===== config.mk =====
export PLATFORM = asap7
export DESIGN_NAME = gf233_reduce_seq_flat
export DESIGN_NICKNAME = d
export VERILOG_FILES = /design/src/rtl/gf233_reduce_seq_if.sv /design/src/rtl/gf233_reduce_seq.sv /design/src/flat_wrapper.sv
export SDC_FILE = /design/constraint.sdc
export NUM_CORES = 2
export LEC_CHECK = 0
export BUFFER_PORTS_ARGS = -buffer_cell BUFx2_ASAP7_75t_R
export CAP_MARGIN = 20
export CORE_UTILIZATION = 30
export CORNER = WC
export CTS_CLUSTER_SIZE = 28
export DETAILED_ROUTE_END_ITERATION = 8
export MAX_ROUTING_LAYER = M5
export PLACE_DENSITY = 0.48
export REMOVE_ABC_BUFFERS = 1
export SYNTH_ARGS = -nofsm -noshare
export SYNTH_HDL_FRONTEND = slang
export SYNTH_SLANG_ARGS = --single-unit
export TNS_END_PERCENT = 5

===== constraint.sdc =====
# times in ps, capacitances in fF
create_clock -name clk -period 3680 [get_ports clk]
set_input_delay 184 -clock clk [delete_from_list [all_inputs] [get_ports clk]]
set_output_delay 184 -clock clk [all_outputs]
set_load 1 [all_outputs]

===== src/rtl/gf233_reduce_seq_if.sv =====
// Handshake bundle for gf233_reduce_seq: unreduced product in, reduced field element out.
interface gf233_reduce_seq_if #(
  parameter int unsigned M = 233
);
  logic           in_valid;
  logic           in_ready;
  logic [2*M-2:0] in_prod;
  logic           out_valid;
  logic           out_ready;
  logic [M-1:0]   out_res;

  modport master (
    output in_valid, in_prod, out_ready,
    input  in_ready, out_valid, out_res
  );

  modport slave (
    input  in_valid, in_prod, out_ready,
    output in_ready, out_valid, out_res
  );
endinterface


===== src/rtl/gf233_reduce_seq.sv =====
// Two-fold sequential reduction of a GF(2)[x] product modulo x^M + x^K + 1.
// Optional GF233_EARLY_EXIT_EN skips folds once the high part is already zero.
module gf233_reduce_seq #(
  parameter int unsigned M = 233,
  parameter int unsigned K = 74
) (
  input  logic               clk,
  input  logic               rst,
  gf233_reduce_seq_if.slave  bus,
  output logic               busy
);

  localparam int unsigned W = 2*M - 1;

  typedef enum logic [1:0] {IDLE, F1, F2, DONE} state_t;

  state_t         state_q, state_d;
  logic [W-1:0]   acc_q, acc_d;
  logic [M-1:0]   out_res_q, out_res_d;
  logic           out_valid_q, out_valid_d;
  logic           busy_q, busy_d;
  logic           in_ready_c;
  logic           accept;
  logic [W-1:0]   fold_acc;

  // x^M == x^K + 1, so the high part h folds back as h ^ (h << K).
  function automatic logic [W-1:0] fold(input logic [W-1:0] a);
    logic [W-1:0] lo;
    logic [W-1:0] hi;
    lo          = '0;
    lo[M-1:0]   = a[M-1:0];
    hi          = '0;
    hi[M-2:0]   = a[W-1:M];
    return lo ^ hi ^ (hi << K);
  endfunction

  always_comb begin
    state_d     = state_q;
    acc_d       = acc_q;
    out_res_d   = out_res_q;
    out_valid_d = out_valid_q;
    fold_acc    = fold(acc_q);
    in_ready_c  = (state_q == IDLE) || ((state_q == DONE) && bus.out_ready);
    accept      = bus.in_valid && in_ready_c;

    case (state_q)
      IDLE: ;
      F1: begin
        acc_d = fold_acc;
`ifdef GF233_EARLY_EXIT_EN
        if (fold_acc[W-1:M] == '0) begin
          state_d     = DONE;
          out_valid_d = 1'b1;
          out_res_d   = fold_acc[M-1:0];
        end else begin
          state_d = F2;
        end
`else
        state_d = F2;
`endif
      end
      F2: begin
        acc_d       = fold_acc;
        state_d     = DONE;
        out_valid_d = 1'b1;
        out_res_d   = fold_acc[M-1:0];
      end
      DONE: begin
        if (bus.out_ready) begin
          state_d     = IDLE;
          out_valid_d = 1'b0;
        end
      end
    endcase

    // A new accept overrides the DONE->IDLE return so handshakes chain with no bubble.
    if (accept) begin
      acc_d = bus.in_prod;
`ifdef GF233_EARLY_EXIT_EN
      if (bus.in_prod[W-1:M] == '0) begin
        state_d     = DONE;
        out_valid_d = 1'b1;
        out_res_d   = bus.in_prod[M-1:0];
      end else begin
        state_d     = F1;
        out_valid_d = 1'b0;
      end
`else
      state_d     = F1;
      out_valid_d = 1'b0;
`endif
    end

    busy_d = (state_d != IDLE);
  end

  always_ff @(posedge clk or posedge rst) begin
    if (rst) begin
      state_q     <= IDLE;
      acc_q       <= '0;
      out_res_q   <= '0;
      out_valid_q <= 1'b0;
      busy_q      <= 1'b0;
    end else begin
      state_q     <= state_d;
      acc_q       <= acc_d;
      out_res_q   <= out_res_d;
      out_valid_q <= out_valid_d;
      busy_q      <= busy_d;
    end
  end

  assign bus.in_ready  = in_ready_c;
  assign bus.out_valid = out_valid_q;
  assign bus.out_res   = out_res_q;
  assign busy          = busy_q;

endmodule


===== src/flat_wrapper.sv =====
// flat-port wrapper written by rule: the top's interface ports become plain ports
module gf233_reduce_seq_flat 
#(
  parameter int unsigned M = 233,
  parameter int unsigned K = 74
)
  (clk, rst, busy, bus_in_valid, bus_in_prod, bus_out_ready, bus_in_ready, bus_out_valid, bus_out_res);
  gf233_reduce_seq_if #(.M(M)) bus_i ();
  input  logic clk;
  input  logic rst;
  output logic busy;
  input wire logic [$bits(bus_i.in_valid)-1:0] bus_in_valid;
  input wire logic [$bits(bus_i.in_prod)-1:0] bus_in_prod;
  input wire logic [$bits(bus_i.out_ready)-1:0] bus_out_ready;
  output wire logic [$bits(bus_i.in_ready)-1:0] bus_in_ready;
  output wire logic [$bits(bus_i.out_valid)-1:0] bus_out_valid;
  output wire logic [$bits(bus_i.out_res)-1:0] bus_out_res;
  assign bus_i.in_valid = bus_in_valid;
  assign bus_i.in_prod = bus_in_prod;
  assign bus_i.out_ready = bus_out_ready;
  assign bus_in_ready = bus_i.in_ready;
  assign bus_out_valid = bus_i.out_valid;
  assign bus_out_res = bus_i.out_res;
  gf233_reduce_seq #(.M(M), .K(K)) u_core (.clk(clk), .rst(rst), .bus(bus_i), .busy(busy));
endmodule

==> impl_metrics.toml <==
[yosys]
postSynth.topFlopCell = "DFFASRHQNx1_ASAP7_75t_R"
fraction_of_the_mapped_netlist_area_in_simple_logic_gates_pct = 7.71
synth_comb_area_leader = "compound AO/OA/AOI/OAI gates"
synth-xor-area-share_pct = 16.1
synth-compound-area-share_pct = 20.1
cell_type_with_the_highest_aggregate_area_in_the_netlist = "DFFASRHQNx1_ASAP7_75t_R"
synth_area_sq_um = 550
post_synth_inst_count = 3685
yosys_register_bits = 702
synthesis.yosys.warnings = 1
ys_async_sr_fraction_pct = 100
sequential_area_share_after_synthesis_pct = 48.4
average_cell_area_after_synthesis_sq_um = 0.149
post_synth_fa_ha_maj_area_fraction_pct = 0
synth_top_area_share_pct = 48.4
ys_types = 25
yosys-top-cells-area = "DFFASRHQNx1_ASAP7_75t_R 48%, AO21x1_ASAP7_75t_R 12%, XNOR2x2_ASAP7_75t_R 9.2%, XOR2x2_ASAP7_75t_R 6.8%, AND2x2_ASAP7_75t_R 5.1%"

[clock_network]
clock_buffer_count_from_cts = 45
tritoncts_num_sinks = 702
clkSlewWorstSetupHoldPaths_ps = 22
cts.repair_timing.setup_buffer_count = 0
hold_buf_cts = 0
cts.root.buffer_cell = "BUFx16f_ASAP7_75t_R"
cts.path.max_buffers = 3
tritoncts = "built"
h-tree-depth = 2
cts.repair.resized = 0
worstSkewPairLatency_ps = 124

[setup_path]
critical_path_required_ps = 3821
worst-path-max-fanout = 84
timing.critical_path.arrival_ps = 1074
reg2reg_setup_slack_ps = 2795
worst_r2r_path_depth = 7
critPathKind = "input port to async pin"
worst_setup_path_end_kind = "async pin"
crit-reg2reg-capture = "u_core.acc_q[188]$_DFFE_PP0P_"
timing.rr.start = "u_core.state_q[1]$_DFF_PP0_"
worstSetupStartpointType = "input port"

[timing]
fin_crit_sh_pct = 25.4
period_minus_slack_ps = 933
final_max_slew_viol_count = 0
skew_ps = 12.9
worst_pin_slew_ps = 275
tns_ps = 0
max_freq_ghz = 1.07
timing_hold_violations_final = 0
fin_worst_hold_slack_ps = 88.6
maxSlewHeadroom_pct = 14.0
layout_setup_ws_ps = 2747
setup_violations = 0
setup_repair_after_global_routing_missed_its_margin = "false"

[cells_and_area]
fin_nets = 5415
insertedDiodeCount = 0
fin_area_sq_um = 655
fillCellCount = 8905
final_layout_size_suffix_gt1_share_pct = 39.0
synthToLayoutAreaGrowth_pct = 19.0

[global_routing]
grt.total_usage_pct = 11.8
grt_pass1_wl_mm = 22.3
grt-ovfl-total = 0
first_global_vias = 34262
maximum_number_of_pins_on_one_net_before_global_route_repair = 85

[floorplanning]
rows = 158
die_height_um = 44.8
design.die.area_sq_um = 2010
dieWidth_um = 44.8
top_level_ports = 705
initial_core_util_pct = 30.1
core_region_area_sq_um = 1820

[outcome]
run_status = "finished clean"

[drt]
antenna_violating_nets_left = 0
drt_iter0_markers = 808
m3_wirelength_mm = 7.08
detail_route.wl_per_cell_um = 2.90
post_drt_via_cell_ratio = 7.03
finalWirelength_mm = 15.6
m4WireLength_mm = 1.52
vias = 37792
detailedRoute.firstPassIterationCount = 4
routedLengthm2_mm = 6.30
drc = 0

[min_path]
timing.hold.worst.start = "bus_in_prod[438]"
timing.hold.worst_path_depth = 2
timing.hold.worst.class = "input port to flip-flop"
hold-path-endpoint = "u_core.acc_q[438]$_DFFE_PP0P_"

[place]
detailedPlace.worstSlack_ps = 2638
detailed_place.area_sq_um = 630
place.gp.congestion = 0.595
dp_hpwl_mm = 10.9
placement.io_buffers = 704

[power_and_ir_drop]
combPwrFrac_pct = 56.9
power_frac_clock_pct = 13.7
power.density_nw_per_um2 = 1960
worst_ir_drop_vdd_mv = 0.801
cell_internal_pwr_uw = 849
fin_total_pwr_uw = 1280
netSwitchingPower_uw = 429
switching_share_pct = 33.4
static-leakage-power_uw = 6.26
sequentialPowerShare_pct = 29.4

[flow_run]
max_cap_viol_count = 0
[placed cells by master (no fill, tap or decap), types with 2 or more instances in the layout]
cell / instances
BUFx6f_ASAP7_75t_R: 6
BUFx24_ASAP7_75t_R: 40
BUFx16f_ASAP7_75t_R: 5
AND2x2_ASAP7_75t_R: 320
BUFx8_ASAP7_75t_R: 15
TIEHIx1_ASAP7_75t_R: 702
BUFx10_ASAP7_75t_R: 5
OA21x2_ASAP7_75t_R: 233
AND3x1_ASAP7_75t_R: 159
BUFx3_ASAP7_75t_R: 6
AOI22x1_ASAP7_75t_R: 2
XOR2x2_ASAP7_75t_R: 234
OR3x1_ASAP7_75t_R: 2
DFFASRHQNx1_ASAP7_75t_R: 702
BUFx5_ASAP7_75t_R: 30
BUFx2_ASAP7_75t_R: 717
AO22x1_ASAP7_75t_R: 72
AO32x1_ASAP7_75t_R: 75
AO21x1_ASAP7_75t_R: 774
INVx1_ASAP7_75t_R: 545
INVx3_ASAP7_75t_R: 6
XNOR2x2_ASAP7_75t_R: 317
INVx4_ASAP7_75t_R: 2
[cells by family after synthesis]
| logic type | count (synthesis) |
|---|---|
| other cells | 1 |
| buf+inv | 787 |
| compound gates | 1160 |
| xor+xnor | 551 |
| flops | 702 |
| simple gates | 484 |
[registers in the layout, summed over array words and instances, names as in the netlist]
signal / flops
u_core.acc_q: 465
u_core.bus.out_res: 233
u_core.bus.out_valid: 1
u_core.busy: 1
u_core.state_q: 2
[worst max-delay path by stage]
| stage | slack [ps] | end | start |
|---|---|---|---|
| 2_1_floorplan | 36 | u_core.acc_q[0]$_DFFE_PP0P_ | rst |
| 3_3_place_gp | 2640 | u_core.acc_q[165]$_DFFE_PP0P_ | rst |
| 3_5_place_dp | 2638 | u_core.acc_q[165]$_DFFE_PP0P_ | rst |
| 4_1_cts | 2770 | u_core.bus.out_res[157]$_DFFE_PP0P_ | rst |
| 5_1_grt | 2685 | u_core.acc_q[228]$_DFFE_PP0P_ | rst |
| 6_report | 2747 | u_core.bus.out_res[6]$_DFFE_PP0P_ | rst |
[critical path: stages]
cell,delay (ps)
BUFx2_ASAP7_75t_R,31
INVx4_ASAP7_75t_R,77
BUFx6f_ASAP7_75t_R,125
BUFx5_ASAP7_75t_R,133
BUFx5_ASAP7_75t_R,124
BUFx5_ASAP7_75t_R,146
BUFx2_ASAP7_75t_R,152
[synthesized netlist by cell type (2+ instances only)]
cell type and n:
AND3x1_ASAP7_75t_R 159, AO32x1_ASAP7_75t_R 75, BUFx6f_ASAP7_75t_R 3, XOR2x2_ASAP7_75t_R 234
BUFx4f_ASAP7_75t_R 5, INVx1_ASAP7_75t_R 546, AO22x1_ASAP7_75t_R 72, DFFASRHQNx1_ASAP7_75t_R 702
AND2x2_ASAP7_75t_R 320, AOI22x1_ASAP7_75t_R 2, OR3x1_ASAP7_75t_R 2, XNOR2x2_ASAP7_75t_R 317
OA21x2_ASAP7_75t_R 233, BUFx3_ASAP7_75t_R 30, AO21x1_ASAP7_75t_R 774, BUFx2_ASAP7_75t_R 202
[power by group through the flow]
stage	registers [uW]	clock network, uW	logic, uW
floorplan	385	0	659
global placement	381	0	730
detailed placement	382	0	734
CTS	379	179	737
global route	385	185	769
finish	377	176	730
[final cells by class]
cell class	count	area, sq um	share of cell area, %
Inverter	547	24.0	3.67
Multi-Input combinational cell	2195	241	36.9
Sequential cell	702	266	40.7
Clock buffer	71	23.2	3.54
Tie cell	702	30.7	4.69
Timing Repair Buffer	753	56.7	8.67
Clock inverter	8	0.846	0.129
Tap cell	396	11.5	1.76
[metrics by stage]
step,cells,utilization [%]
6_report,5374,35.9
5_1_grt,5374,35.9
4_1_cts,5374,35.9
3_5_place_dp,5295,34.6
3_3_place_gp,5295,34.6
2_1_floorplan,4146,-
[routing by layer]
layer	GRT usage, %	part of all wire [%]	vias to the layer above
M1	-	-	13666
M5	2.40	4.4	0
M2	21.6	40	21748
M6	-	0	0
M4	3.33	9.7	478
M3	17.3	45	1900
M7	-	0	-
Note: power is estimated with default switching activity, not from simulation.
